===== config.mk =====
export PLATFORM = ihp-sg13g2
export DESIGN_NAME = id_ex_stage
export DESIGN_NICKNAME = d
export VERILOG_FILES = /design/src/rtl/id_ex_stage.sv
export SDC_FILE = /design/constraint.sdc
export NUM_CORES = 1
export LEC_CHECK = 0
export ABC_CLOCK_PERIOD_IN_PS = 4000
export BUFFER_PORTS_ARGS = -buffer_cell sg13g2_buf_1
export CAP_MARGIN = 20
export CORE_MARGIN = 18
export CORE_UTILIZATION = 50
export CTS_CLUSTER_DIAMETER = 60
export CTS_CLUSTER_SIZE = 6
export DETAILED_ROUTE_END_ITERATION = 8
export GPL_TIMING_DRIVEN = 0
export PLACE_DENSITY_LB_ADDON = 0.15
export RECOVER_POWER = 25
export SKIP_LAST_GASP = 1
export SLEW_MARGIN = 0
export SYNTH_ARGS = -nofsm -noshare
export SYNTH_HDL_FRONTEND = slang
export SYNTH_SLANG_ARGS = --single-unit

===== constraint.sdc =====
create_clock -name CLK -period 4 [get_ports CLK]
set_input_delay 0.4 -clock CLK [delete_from_list [all_inputs] [get_ports CLK]]
set_output_delay 0.4 -clock CLK [all_outputs]
set_load 0.02 [all_outputs]

===== src/rtl/id_ex_stage.sv =====
// ID/EX pipeline register with load-use hazard detection, write-back bypass
// into the captured operands, and zero-register handling.
//
// Update priority on every rising CLK edge:
//   RST > flush > stall > load-use bubble > normal load
// A bubble clears the valid bit, every control output, the ALU opcode and the
// destination address. It leaves the data fields alone because nothing
// downstream consumes them once the valid bit and the controls are zero.
module id_ex_stage #(
    parameter int XLEN = 32,
    parameter int AW   = 5
) (
    input  logic            CLK,
    input  logic            RST,

    // Pipeline control
    input  logic            stall,
    input  logic            flush,

    // Instruction from the decode stage
    input  logic            in_valid,
    input  logic [XLEN-1:0] in_pc,
    input  logic [XLEN-1:0] in_imm,
    input  logic [XLEN-1:0] in_rd1,
    input  logic [XLEN-1:0] in_rd2,
    input  logic [AW-1:0]   in_rs1,
    input  logic [AW-1:0]   in_rs2,
    input  logic [AW-1:0]   in_rd,
    input  logic            in_reg_write,
    input  logic            in_mem_read,
    input  logic            in_mem_write,
    input  logic            in_mem_to_reg,
    input  logic            in_alu_src,
    input  logic            in_branch,
    input  logic [3:0]      in_alu_op,

    // Register-file write port of the write-back stage
    input  logic            wb_reg_write,
    input  logic [AW-1:0]   wb_rd,
    input  logic [XLEN-1:0] wb_data,

    // Registered instruction for the execute stage
    output logic            out_valid,
    output logic [XLEN-1:0] out_pc,
    output logic [XLEN-1:0] out_imm,
    output logic [XLEN-1:0] out_rd1,
    output logic [XLEN-1:0] out_rd2,
    output logic [AW-1:0]   out_rs1,
    output logic [AW-1:0]   out_rs2,
    output logic [AW-1:0]   out_rd,
    output logic            out_reg_write,
    output logic            out_mem_read,
    output logic            out_mem_write,
    output logic            out_mem_to_reg,
    output logic            out_alu_src,
    output logic            out_branch,
    output logic [3:0]      out_alu_op,

    // Load-use stall request to the PC and IF/ID stages
    output logic            hazard_stall
);

    localparam logic [AW-1:0] ZERO_REG = '0;

    // Operand values after the zero-register and write-back bypass rules
    logic [XLEN-1:0] fwd_rd1;
    logic [XLEN-1:0] fwd_rd2;

    // Destination of the load in EX matches a source of the instruction in ID
    logic            rd_matches_src;

    // A bubble goes in on a flush, or on a load-use hazard the downstream
    // stage is not already holding.
    logic            insert_bubble;

    // Load-use detection looks only at the EX-side registers and the ID-side
    // source addresses; write-back and stall play no part, so that a held
    // pipeline keeps reporting the hazard until it can be resolved.
    always_comb begin
        rd_matches_src = (out_rd == in_rs1) || (out_rd == in_rs2);
        hazard_stall   = out_valid && out_mem_read && (out_rd != ZERO_REG)
                         && in_valid && rd_matches_src && !flush;
        insert_bubble  = flush || (!stall && hazard_stall);
    end

    // Pick the operand values the execute stage will see: register 0 always
    // reads as zero, otherwise a same-cycle write-back to the source wins
    // over the (stale) register-file read data.
    always_comb begin
        // NOTE: every combinational output gets a default before any branch;
        // a path that leaves one unassigned would infer a latch.
        fwd_rd1 = in_rd1;
        fwd_rd2 = in_rd2;

        if (in_rs1 == ZERO_REG) begin
            fwd_rd1 = '0;
        end else if (wb_reg_write && (wb_rd != ZERO_REG) && (wb_rd == in_rs1)) begin
            fwd_rd1 = wb_data;
        end

        if (in_rs2 == ZERO_REG) begin
            fwd_rd2 = '0;
        end else if (wb_reg_write && (wb_rd != ZERO_REG) && (wb_rd == in_rs2)) begin
            fwd_rd2 = wb_data;
        end
    end

    // Pipeline register: reset, bubble, hold or load, in that priority.
    always_ff @(posedge CLK or posedge RST) begin
        // NOTE: sequential state is written with non-blocking assignments so
        // every register samples the pre-edge values of its neighbours.
        if (RST) begin
            out_valid      <= 1'b0;
            out_pc         <= '0;
            out_imm        <= '0;
            out_rd1        <= '0;
            out_rd2        <= '0;
            out_rs1        <= '0;
            out_rs2        <= '0;
            out_rd         <= '0;
            out_reg_write  <= 1'b0;
            out_mem_read   <= 1'b0;
            out_mem_write  <= 1'b0;
            out_mem_to_reg <= 1'b0;
            out_alu_src    <= 1'b0;
            out_branch     <= 1'b0;
            out_alu_op     <= '0;
        end else if (insert_bubble) begin
            out_valid      <= 1'b0;
            out_rd         <= '0;
            out_reg_write  <= 1'b0;
            out_mem_read   <= 1'b0;
            out_mem_write  <= 1'b0;
            out_mem_to_reg <= 1'b0;
            out_alu_src    <= 1'b0;
            out_branch     <= 1'b0;
            out_alu_op     <= '0;
        end else if (!stall) begin
            // Data fields are always captured; controls only for a real
            // instruction, and a write to register 0 is dropped here so
            // later stages never see it.
            out_valid      <= in_valid;
            out_pc         <= in_pc;
            out_imm        <= in_imm;
            out_rd1        <= fwd_rd1;
            out_rd2        <= fwd_rd2;
            out_rs1        <= in_rs1;
            out_rs2        <= in_rs2;
            out_rd         <= in_rd;
            out_reg_write  <= in_valid && in_reg_write && (in_rd != ZERO_REG);
            out_mem_read   <= in_valid && in_mem_read;
            out_mem_write  <= in_valid && in_mem_write;
            out_mem_to_reg <= in_valid && in_mem_to_reg;
            out_alu_src    <= in_valid && in_alu_src;
            out_branch     <= in_valid && in_branch;
            out_alu_op     <= in_valid ? in_alu_op : 4'h0;
        end
    end

endmodule


# ---- Word-level counts from Yosys, hierarchy flattened
# Cells that the tools add are included.
dict set report op_classes {
  n_eq_ne 5
  muxes 23
  bitwise_logic 2
  reduce_logical 26
}
# operator count
set ops {}
lappend ops {{$mux 32} 4}
lappend ops {{$eq 5x5->1} 4}
lappend ops {{$logic_and 1x1->1} 16}
lappend ops {{$reduce_bool 5->1} 3}
lappend ops {{$mux 1} 14}
lappend ops {{$mux 4} 3}
lappend ops {{$logic_not 5->1} 2}
lappend ops {{$mux 5} 2}
lappend ops {{$logic_not 1->1} 2}
lappend ops {{$logic_or 1x1->1} 2}
lappend ops {{$ne 2x1->1 const B} 1}
lappend ops {{$not 1->1} 2}
lappend ops {{$reduce_and 2->1} 1}
dict set report word_totals {
  regBits 154
  input_bits 196
  out_inout_bits 155
  word_cells 71
}

# ---- Depth between registers and ports, before layout
# Gate-level depths: netlist of run 1.
dict set report depth {
  ltp_word 9
  depth_mapped 9
  mapped_depth_nobuf 5
}

# ---- Worst setup path before layout of run 1
# Ideal clock, no wire load.
dict set report synth_path {
  path_type {input-to-output}
  startpoint {input in_rs1[2]}
  endpoint {output hazard_stall}
  arrival_ns 1.089
  required_time_ns 3.600
  setup_slack_ns 2.511
  stages 6
  path_buffers 2
  cell_sequence {xor2_1 nor3_2 a22oi_1 buf_4 buf_1 nor2_1}
}
dict set report synth_via {
  elab_chain_cells 4
}
# element line_no
set synth_rtl {}
lappend synth_rtl {{start: declaration} 26} ;# input logic [AW-1:0] in_rs1,
lappend synth_rtl {{$eq 5x5->1} 80} ;# rd_matches_src = (out_rd == in_rs1) || (out_rd == in_rs2);
lappend synth_rtl {{$logic_or 1x1->1} 80}
lappend synth_rtl {{$logic_and 1x1->1 (2 in series)} 82} ;# && in_valid && rd_matches_src && !flush;
lappend synth_rtl {{end: declaration} 60} ;# output logic hazard_stall
# Every way passes these cells.

# ---- Worst setup path after layout of run 1
dict set report layout_path {
  startpoint {register out_rd[3]}
  endpoint {register out_rd1[10]}
}
dict set report layout_via {
  elab_chain_cells 9
  elab_cells_between_ends 12
  classes_between {2 x eq/ne; 1 x bitwise; 9 x reduce/logical}
}
# element line_no
set layout_rtl {}
lappend layout_rtl {{start: declaration} 50} ;# output logic [AW-1:0] out_rd,
lappend layout_rtl {{start signal: assignment} 149} ;# out_rd <= in_rd;
lappend layout_rtl {{$reduce_bool 5->1} 81} ;# hazard_stall = out_valid && out_mem_read && (out_rd != ZERO_REG)
lappend layout_rtl {{$logic_and 1x1->1} 81}
lappend layout_rtl {{$logic_and 1x1->1} 82}
lappend layout_rtl {{$logic_and 1x1->1 (*) (2 in series)} 82}
lappend layout_rtl {{$logic_and 1x1->1 (*)} 83} ;# insert_bubble = flush || (!stall && hazard_stall);
lappend layout_rtl {{$logic_or 1x1->1 (*)} 83}
lappend layout_rtl {{$not 1->1 (no line) (*)} --}
lappend layout_rtl {{$reduce_and 2->1 (no line) (*)} --}
lappend layout_rtl {{end signal: assignment} 145} ;# out_rd1 <= fwd_rd1;
lappend layout_rtl {{end: declaration} 46} ;# output logic [XLEN-1:0] out_rd1,
# Every way passes the cells marked *; elsewhere a longest branch is shown, timed or not.
# A chain may end at the register's enable or synchronous reset.

==> metrics.cfg, run 1 <==
[status]
status = complete, but fails checks
violations = fanout limit

[timing]
setup_tns_ps = 0
finalHoldViolations = 0
clock.fmax_mhz = 387
final.period_utilization_pct = 64.6
tightest_slew_ps = 711
maxSlewViolCount = 0
skew_ps = 13.5
rsz0062_at_grt = false
relSlewSlack_pct = 71.6
min_period_ps = 2580
setup_viol = 0
fin_hold_ws_ps = 161
drv_fanout = 1

[worst_setup_path]
reg2reg_from = out_rd[3]$_DFFE_PP0P_
reg2reg_depth = 12
slowest_stage = buf_1
crit_type = register to register
r2r_slack_ps = 1420
reg2reg_to = out_rd1[10]$_DFFE_PP0P_
worstPathRequired_ps = 4240
crit_path_frequent_cell = buf_1
crit_path_cell_trace = nor4_1 > nand2b_1 > nand4_1 > dlygate4sd2_1 > buf_1 > o21ai_1 > buf_2 > buf_16 > buf_1 > buf_16 > buf_1 > mux2_1
endpoint_kind = register
cp.arrival_ps = 2830
worstPathMaxFanout = 8
worstSetupStartpointType = register
critPathMaxStageDelay_ps = 540

[yosys]
synth_top_area_cell = dfrbpq_1
yosysMostFrequentCell = mux2_1
netlist_area_um2 = 13800
synthesis.nets = 773
avgSynthCellArea_um2 = 24.0
synth_common_cells = mux2_1 (202), dfrbpq_1 (154), nor2b_1 (76), o21ai_1 (19), nand2_1 (18)
synth_top_area_share_pct = 54.5
ys_seq_elements = 154
yosys_warnings = 1
synth_ff_type = dfrbpq_1
synth_area_leaders = dfrbpq_1 (55%), mux2_1 (26%), nor2b_1 (5.0%), buf_16 (4.3%), xor2_1 (1.7%)
syn_inst = 577
ys_seq_area_share_pct = 54.5
ys_types = 25

[worst_hold_path]
min_path_type = input port to register
hold_end = out_alu_op[2]$_DFFE_PP0P_
hold_start = flush
min_delay_path_depth = 2

[cts]
cts_buffers = 49
insertion_delay_ps = 380
path_clk_slew_ps = 30
postCtsSetupBuffers = 0
holdBufCountCts = 0
cts_resized = 0
cts_tree = done
cts_buffer_depth = 3
h-tree-depth = 5
cts_num_sinks = 154
cts_root_buf = buf_8

[floorplan]
die_area_um2 = 40900
tapCellCount = 0
rows = 43
dieWidth_um = 202
initial_utilization_pct = 51.2
ios = 351
die_height_um = 202
core_um2 = 27000

[route]
num_vias = 5890
drt-initial-drc-count = 223
vias_per_cell = 5.64
detail-route-antenna-nets = 0
first_pass_iters = 4
wl_per_cell_um = 33.1
drc_errors = 0
wl_mm = 34.5

[grt]
grt_max_degree = 17
grt-ovfl-total = 0
antenna_found_initial = 0
grt_pass1_vias = 6569
grt.total_usage_pct = 11.2
grt_pass1_wl_mm = 50.7

[pwr]
combPwrFrac_pct = 13.1
pwr-share-clk_pct = 36.3
irDropWorstVdd_mv = 3.61
leakage_uw = 0.691
power.switching_uw = 918
switching_share_pct = 19.4
pwr-share-seq_pct = 50.6
power.density_nw_per_um2 = 257
intPower_uw = 3800

[flow_run]
maxCapViolations = 0

[final_layout]
fill_cells = 1242
area_growth_pct = 32.7
seqCellArea_um2 = 7540
nets = 1236
layout-drive-gt1-share_pct = 7.66
antenna_cells = 0
multiInputGateArea_um2 = 5390

[placement]
dp.final_hpwl_mm = 28.5
io_buffers = 348
routabilityCongestion = 0.585

[worst max-delay path by stage]
stage                     depth (start not counted)                         to                   from  slack, ps
after floorplan                                   1  out_alu_op[0]$_DFFE_PP0P_                    RST        770
after global placement                            2    out_rd2[22]$_DFFE_PP0P_                    RST       -290
after detailed placement                         13    out_rd1[14]$_DFFE_PP0P_              in_rs1[2]       1180
after CTS                                        12    out_rd1[10]$_DFFE_PP0P_  out_rd[2]$_DFFE_PP0P_       1420
after global routing                             12    out_rd1[10]$_DFFE_PP0P_  out_rd[3]$_DFFE_PP0P_       1160
final                                            12    out_rd1[10]$_DFFE_PP0P_  out_rd[3]$_DFFE_PP0P_       1420
[worst max-delay path: cells and delay by family (launching register included)]
family / cells / cell delay, ps
buffers and inverters: 7 / 1630
flip-flops: 1 / 260
multiplexers: 1 / 230
AND/OR/NAND/NOR: 3 / 220
AO/OA/AOI/OAI: 1 / 110
[power groups by stage]
stage | clock, uW | combinational [uW] | sequential, uW
6_report | 1710 | 619 | 2390
5_1_grt | 1800 | 663 | 2410
4_1_cts | 1730 | 627 | 2390
3_5_place_dp | 0 | 627 | 2400
3_3_place_gp | 0 | 604 | 2430
2_1_floorplan | 0 | 253 | 2540
[layer usage]
| layer | wire (um) | global-route usage [%] | up-vias |
|---|---|---|---|
| Metal1 | - | - | 3064 |
| Metal2 | 17400 | 26.1 | 2741 |
| Metal3 | 16500 | 18.8 | 85 |
| Metal4 | 735 | 0.453 | 0 |
| Metal5 | 0 | 0 | - |
[kinds of logic after synthesis]
group | count (synthesis) | synth area share (%)
xor gates and xnor gates | 18 | 1.89
and+or+nand+nor | 125 | 8.24
buffers and inverters | 42 | 6.45
AOI/OAI and AO/OA | 36 | 2.37
muxes | 202 | 26.5
DFF | 154 | 54.5
[through the flow]
step	cells	power, uW	area, um^2	util [%]	worst slack [ps]
detailed placement	989	3030	16800	62.3	1180
CTS	1044	4750	18400	68.0	1420
global route	1044	4880	18400	68.0	1160
finish	1044	4720	18400	68.0	1420
global placement	925	3030	16400	60.6	-287
floorplan	577	2790	13800	-	769
[cell type report]
class                   instances  share of cell area [%]
multi-input cells             381                    29.4
clock inverters                 6                   0.178
flip-flops and latches        154                    41.1
repair buffers                412                    16.3
plain buffers                  41                    4.83
clock buffers                  49                    8.19
inverters                       1                  0.0297
[layout by cell type (no fill, tap or decap), drive strengths merged]
cell         Yosys  routed
and4             1       1
dlygate4sd2      0       1
nor3             4       4
and3             1       1
xor2            16      16
or2              2       2
nor4             5       5
nand2b           2       2
buf             41     501
inv              1       7
nor2b           76      76
mux2           202     202
nor2             4       4
dfrbpq         154     154
and2             9       9
o21ai           19      19
a22oi            1       1
nand2           18      18
nand4            3       3
xnor2            2       2
a21oi           16      16
(Power assumes the default switching activity.)
==> run 2, diff against run 1 <==
--- a/config.mk
+++ b/config.mk
@@ -5,11 +5,11 @@
 export SDC_FILE = /design/constraint.sdc
 export NUM_CORES = 1
 export LEC_CHECK = 0
-export ABC_CLOCK_PERIOD_IN_PS = 4000
+export ABC_CLOCK_PERIOD_IN_PS = 2100
 export BUFFER_PORTS_ARGS = -buffer_cell sg13g2_buf_1
 export CAP_MARGIN = 20
 export CORE_MARGIN = 18
-export CORE_UTILIZATION = 50
+export CORE_UTILIZATION = 45
 export CTS_CLUSTER_DIAMETER = 60
 export CTS_CLUSTER_SIZE = 6
 export DETAILED_ROUTE_END_ITERATION = 8
==> constraint.sdc (replaced) <==
create_clock -name CLK -period 2.1 [get_ports CLK]
set_input_delay 0.21 -clock CLK [delete_from_list [all_inputs] [get_ports CLK]]
set_output_delay 0.21 -clock CLK [all_outputs]
set_load 0.02 [all_outputs]
==> run 2 against run 1 <==
  * The run still ends with fanout limit unresolved
  * Sequential power rose by 90%
  * Die area increased by 9.1%
  * Non-clock buffer count is 36 higher
  * Clock-buffer cell count is the same
  * Core utilization is 5.4 points lower
  * Routed wire length increased by 6.3%
  * Global-route usage shrank 0.50 points
  * Critical endpoint is now out_imm[9]$_DFFE_PP0P_
  * Largest power group unchanged
  * Highest routed layer unchanged
==> metrics.cfg, run 2 (synthesized netlist as in run 1, its figures left out) <==
[timing]
min_period_ps = 1930  ; -654 ps
maxSlewViolCount = 0  ; unchanged
clock.fmax_mhz = 518  ; +34%
final.period_utilization_pct = 91.9  ; +27 points
drv_fanout = 1  ; unchanged
rsz0062_at_grt = false
finalWorstSetupSlack_ps = 171  ; -1250 ps
finalHoldViolations = 0  ; unchanged
skew_ps = 20.4  ; +6.85 ps
fin_hold_ws_ps = 29.4  ; -131 ps
setup_viol = 0  ; unchanged
setup_tns_ps = 0  ; unchanged
relSlewSlack_pct = 88.4  ; +17 points
tightest_slew_ps = 292  ; -419 ps

[final_layout]
seqCellArea_um2 = 7540  ; unchanged
final_area_um2 = 19000  ; +3.5%
antenna_cells = 0  ; unchanged
stdcell_count = 1080  ; +3.4%
layout_commonest_cell = buf_1
fill_cells = 1500  ; +21%
layout-drive-gt1-share_pct = 8.80  ; +1.1 points
area_growth_pct = 37.4
most-common-layout-cells = buf_1 (409), mux2_1 (202), dfrbpq_1 (154)
nets = 1272  ; +2.9%
multiInputGateArea_um2 = 5390  ; unchanged

[worst_setup_path]
worstPathMaxFanout = 8  ; unchanged
critPathBufInv = 7  ; unchanged
reg2reg_from = out_rd[2]$_DFFE_PP0P_
critPathTopFamily = buffers and inverters
cp.arrival_ps = 2180  ; -650 ps
crit_type = register to register
critPathMaxStageDelay_ps = 230  ; -310 ps
r2r_slack_ps = 170  ; -1250 ps
reg2reg_to = out_imm[9]$_DFFE_PP0P_
endpoint_kind = register
slowest_stage = dfrbpq_1
worstSetupStartpointType = register
reg2reg_depth = 12  ; unchanged
crit_path_cell_trace = xor2_1 > nor3_2 > a22oi_1 > buf_4 > buf_1 > o21ai_1 > buf_2 > buf_16 > buf_8 > buf_16 > buf_1 > mux2_1
worstPathRequired_ps = 2350  ; -1890 ps
startpoint = out_rd[2]$_DFFE_PP0P_

[placement]
routabilityCongestion = 0.583  ; -0.36%
place_ws_ps = -575  ; -1750 ps
io_buffers = 348  ; unchanged
dp.final_hpwl_mm = 29.1  ; +2.3%
dp_cells = 987  ; -0.20%
post_dp_cell_area_um2 = 16800  ; about the same

[grt]
grt_use_metal3_pct = 18.4  ; -0.44 points
antenna_found_initial = 0  ; unchanged
grt.total_usage_pct = 10.6  ; -0.50 points
use_metal4_pct = 0.0993  ; -0.35 points
grt_pass1_vias = 6633  ; +0.97%
use_metal2_pct = 24.7  ; -1.4 points
grt_max_degree = 17  ; unchanged
grt_pass1_wl_mm = 52.0  ; +2.5%
grt-ovfl-total = 0  ; unchanged
gr-max-usage-layer = Metal2

[floorplan]
tapCellCount = 0  ; unchanged
core_um2 = 30400  ; +13%
rows = 46  ; +7.0%
die_area_um2 = 44700  ; +9.1%
ios = 351  ; unchanged
dieWidth_um = 211  ; +4.4%
die_height_um = 211  ; +4.4%
initial_utilization_pct = 45.5  ; -5.7 points

[pwr]
leakage_uw = 0.871  ; +26%
irDropWorstVdd_mv = 6.07  ; +68%
power.density_nw_per_um2 = 477  ; +85%

[route]
drc_errors = 0  ; unchanged
vias_per_cell = 5.57  ; -1.3%
first_pass_iters = 4  ; unchanged
wl_per_cell_um = 34.0  ; +2.8%
routed-wl-metal3_mm = 17.6  ; +6.8%
drt-metal2-wl_mm = 18.6  ; +7.4%
wl_metal4_um = 518  ; -30%
wl_mm = 36.7  ; +6.3%
drt-initial-drc-count = 184  ; -17%
detail-route-antenna-nets = 0  ; unchanged
num_vias = 6013  ; +2.1%

[cts]
cts_buffers = 49  ; unchanged
postCtsSetupBuffers = 0  ; unchanged
h-tree-depth = 5  ; unchanged
insertion_delay_ps = 380  ; about the same
cts_root_buf = buf_8
path_clk_slew_ps = 30  ; about the same
cts_num_sinks = 154  ; unchanged
cts_tree = done
cts_buffer_depth = 3  ; unchanged

[worst_hold_path]
min_path_type = input port to register
hold_start = in_pc[1]
hold_end = out_pc[1]$_DFFE_PP0P_
min_delay_path_depth = 2  ; unchanged

[status]
violations = fanout limit
status = complete, but fails checks

[flow_run]
maxCapViolations = 0  ; unchanged

==> run 2: cell count changes in the layout (fill, tap and decap cells not counted), sizes merged <==
cell	before	now
buf	501	500
dlygate4sd3	0	38
dlygate4sd2	1	0
==> run 2: cell type report <==
class / instances / share of cell area (%)
Sequential cell: 154 / 39.7
Multi-Input combinational cell: 381 / 28.4
Timing Repair Buffer: 448 / 19.1
Clock buffer: 49 / 7.91
Buffer: 41 / 4.67
Clock inverter: 6 / 0.172
Inverter: 1 / 0.0382
==> run 2: timing repair <==
item,in CTS,in global routing
hold endpoints to repair,14,24
setup endpoints to repair,96,81
resized for setup,7,9
pin swaps,0,0
hold buffers,14,24
==> run 2: worst register-to-register path, stage by stage, from the launching register on <==
cell      delay (ps)
dfrbpq_1         230
xor2_1           130
nor3_2           110
a22oi_1           80
buf_4             90
buf_1            140
o21ai_1          120
buf_2            150
buf_16           100
buf_8            130
buf_16           100
buf_1            200
mux2_1           220
==> run 2: stage by stage <==
stage | utilization (%) | total power (uW)
CTS | 61.2 | 9070
floorplan | - | 5290
global placement | 53.8 | 5750
finish | 62.6 | 9060
global route | 62.6 | 9350
detailed placement | 55.3 | 5770
==> run 2: per-layer routing <==
metal	share of wire, %	up-vias
Metal5	0	-
Metal3	48	64
Metal2	51	2817
Metal4	1.4	0
Metal1	-	3132
==> run 2: how the worst max path moves through the flow <==
| stage | depth (start not counted) | to | slack (ps) |
|---|---|---|---|
| floorplan | 1 | out_alu_op[0]$_DFFE_PP0P_ | 340 |
| global placement | 2 | out_rd2[4]$_DFFE_PP0P_ | -270 |
| detailed placement | 13 | out_rd1[9]$_DFFE_PP0P_ | -570 |
| CTS | 12 | out_rd1[18]$_DFFE_PP0P_ | 30 |
| global route | 12 | out_rd2[9]$_DFFE_PP0P_ | 3 |
| finish | 12 | out_imm[9]$_DFFE_PP0P_ | 170 |
==> run 2: where the power goes <==
part           switching [uW]  internal, uW  total, uW
clock                    1010          2270       3270
combinational             639           592       1230
sequential                130          4420       4550
total                    1780          7280       9060
==> run 3, diff against run 2 <==
--- a/config.mk
+++ b/config.mk
@@ -14,7 +14,7 @@
 export CTS_CLUSTER_SIZE = 6
 export DETAILED_ROUTE_END_ITERATION = 8
 export GPL_TIMING_DRIVEN = 0
-export PLACE_DENSITY_LB_ADDON = 0.15
+export PLACE_DENSITY_LB_ADDON = 0.2
 export RECOVER_POWER = 25
 export SKIP_LAST_GASP = 1
 export SLEW_MARGIN = 0
==> run 3 against run 2 <==
  * The run still ends with fanout limit unresolved
  * Sequential cell count did not move
  * Non-clock buffer count is 26 lower
  * Via count is 2.4% lower
  * Critical path type is now register to output port
  * Critical endpoint is now hazard_stall
  * Fmax is 1.2% lower
  * Total power down 0.32%
  * Sequential share of layout area up 0.97 points
==> metrics.cfg, run 3 (synthesized netlist as in run 1, its figures left out) <==
[status]
status = complete, but fails checks
violations = fanout limit

[grt]
grt_pass1_wl_mm = 52.6  ; +1.3%
grt_pass1_vias = 6618  ; -0.23%
grt-ovfl-total = 0  ; unchanged
antenna_found_initial = 0  ; unchanged
grt.total_usage_pct = 10.7  ; +0.10 points
grt_max_degree = 17  ; unchanged

[floorplan]
die_height_um = 211  ; unchanged
die_area_um2 = 44700  ; unchanged
core_um2 = 30400  ; unchanged
dieWidth_um = 211  ; unchanged
ios = 351  ; unchanged
rows = 46  ; unchanged
initial_utilization_pct = 45.5  ; unchanged
tapCellCount = 0  ; unchanged

[route]
vias_per_cell = 5.57  ; about the same
detail-route-antenna-nets = 0  ; unchanged
drt-metal2-wl_mm = 18.6  ; -0.11%
wl_per_cell_um = 34.2  ; +0.46%
wl_metal4_um = 481  ; -7.1%
num_vias = 5870  ; -2.4%
wl_mm = 36.0  ; -2.0%
drt-initial-drc-count = 234  ; +27%
drc_errors = 0  ; unchanged
routed-wl-metal3_mm = 16.9  ; -3.8%
first_pass_iters = 4  ; unchanged

[timing]
relSlewSlack_pct = 88.6  ; +0.20 points
tightest_slew_ps = 287  ; -5.04 ps
finalHoldViolations = 0  ; unchanged
setup_viol = 0  ; unchanged
setup_tns_ps = 0  ; unchanged
clock.fmax_mhz = 512  ; -1.2%
fin_hold_ws_ps = 27.2  ; -2.21 ps
maxSlewViolCount = 0  ; unchanged
skew_ps = 8.00  ; -12.4 ps
rsz0062_at_grt = false
min_period_ps = 1950  ; +23.2 ps
drv_fanout = 1  ; unchanged
final.period_utilization_pct = 93.0  ; +1.1 points

[flow_run]
maxCapViolations = 0  ; unchanged

[final_layout]
nets = 1246  ; -2.0%
layout_commonest_cell = buf_1
antenna_cells = 0  ; unchanged
stdcell_count = 1054  ; -2.4%
layout-drive-gt1-share_pct = 8.92  ; +0.12 points
fill_cells = 1524  ; +1.6%
area_growth_pct = 34.2
most-common-layout-cells = buf_1 (413), mux2_1 (202), dfrbpq_1 (154)
final_area_um2 = 18600  ; -2.4%

[worst_setup_path]
worstPathMaxFanout = 8  ; unchanged
crit_path_cell_trace = nor4_1 > nand2b_1 > nand4_1 > buf_4 > buf_1 > buf_1 > buf_1 > nor2_1 > buf_1
worstSetupStartpointType = register
cp.arrival_ps = 1740  ; -440 ps
endpoint_kind = output port
reg2reg_depth = 12  ; unchanged
crit_path_frequent_cell = buf_1
slowest_stage = dfrbpq_1
critPathTopFamily = buffers and inverters
critPathMaxStageDelay_ps = 230  ; about the same
reg2reg_from = out_rd[4]$_DFFE_PP0P_
reg2reg_to = out_imm[11]$_DFFE_PP0P_
worstPathRequired_ps = 1890  ; -460 ps
critPathBufInv = 5  ; -2
r2r_slack_ps = 170  ; about the same
crit_type = register to output port

[cts]
cts_root_buf = buf_8
h-tree-depth = 5  ; unchanged
cts_num_sinks = 154  ; unchanged
cts_buffers = 49  ; unchanged
cts_tree = done
path_clk_slew_ps = 30  ; about the same
insertion_delay_ps = 370  ; about the same
cts_buffer_depth = 3  ; unchanged

[worst_hold_path]
hold_start = in_pc[6]
min_path_type = input port to register
min_delay_path_depth = 2  ; unchanged
hold_end = out_pc[6]$_DFFE_PP0P_

[placement]
post_dp_cell_area_um2 = 16800  ; +0.13%
io_buffers = 348  ; unchanged
routabilityCongestion = 0.582  ; -0.14%
dp.final_hpwl_mm = 29.1  ; about the same
dp_cells = 990  ; +0.30%

[pwr]
irDropWorstVdd_mv = 4.01  ; -34%
leakage_uw = 0.887  ; +1.8%
power.density_nw_per_um2 = 487  ; +2.1%
power.total_uw = 9030  ; -0.32%

[run 3: routing by layer]
metal | share of wire, % | up-vias | global-route usage [%]
Metal1 | - | 3090 | -
Metal2 | 52 | 2715 | 25.9
Metal3 | 47 | 65 | 17.8
Metal4 | 1.3 | 0 | 0.238
Metal5 | 0 | - | 0
[run 3: through the flow]
step / util (%) / setup slack (ps)
after floorplan: - / 345
after CTS: 61.0 / 7.45
after global routing: 61.1 / 8.48
after detailed placement: 55.4 / -564
final: 61.1 / 147
after global placement: 53.8 / -272
[run 3: cell type report]
type / instances / area, um^2 / share of cell area (%)
buffer: 41 / 887 / 4.78
clock buffer: 49 / 1500 / 8.11
clock inverter: 6 / 32.7 / 0.176
inverter: 1 / 7.26 / 0.0391
multi-input combinational: 381 / 5390 / 29.1
sequential: 154 / 7540 / 40.7
timing repair buffer: 422 / 3190 / 17.2
[run 3: worst max path at each step]
| stage | to | start | depth (start not counted) |
|---|---|---|---|
| finish | hazard_stall | out_rd[4]$_DFFE_PP0P_ | 9 |
| global route | hazard_stall | out_rd[4]$_DFFE_PP0P_ | 9 |
| CTS | out_rd2[19]$_DFFE_PP0P_ | out_rd[2]$_DFFE_PP0P_ | 12 |
| detailed placement | out_rd1[10]$_DFFE_PP0P_ | in_rs1[2] | 13 |
| global placement | out_rd2[7]$_DFFE_PP0P_ | RST | 2 |
| floorplan | out_alu_op[0]$_DFFE_PP0P_ | RST | 1 |
[run 3: power by group]
part	internal, uW	switching [uW]
registers	4420	129
logic	564	628
clock network	2270	1020
total	7250	1780
[run 3: repair_timing]
action,4_1_cts,5_1_grt
setup endpoints to repair,96,74
gates cloned,0,0
setup buffers,0,0
hold endpoints to repair,9,0
hold buffers,9,0
resized for setup,8,7
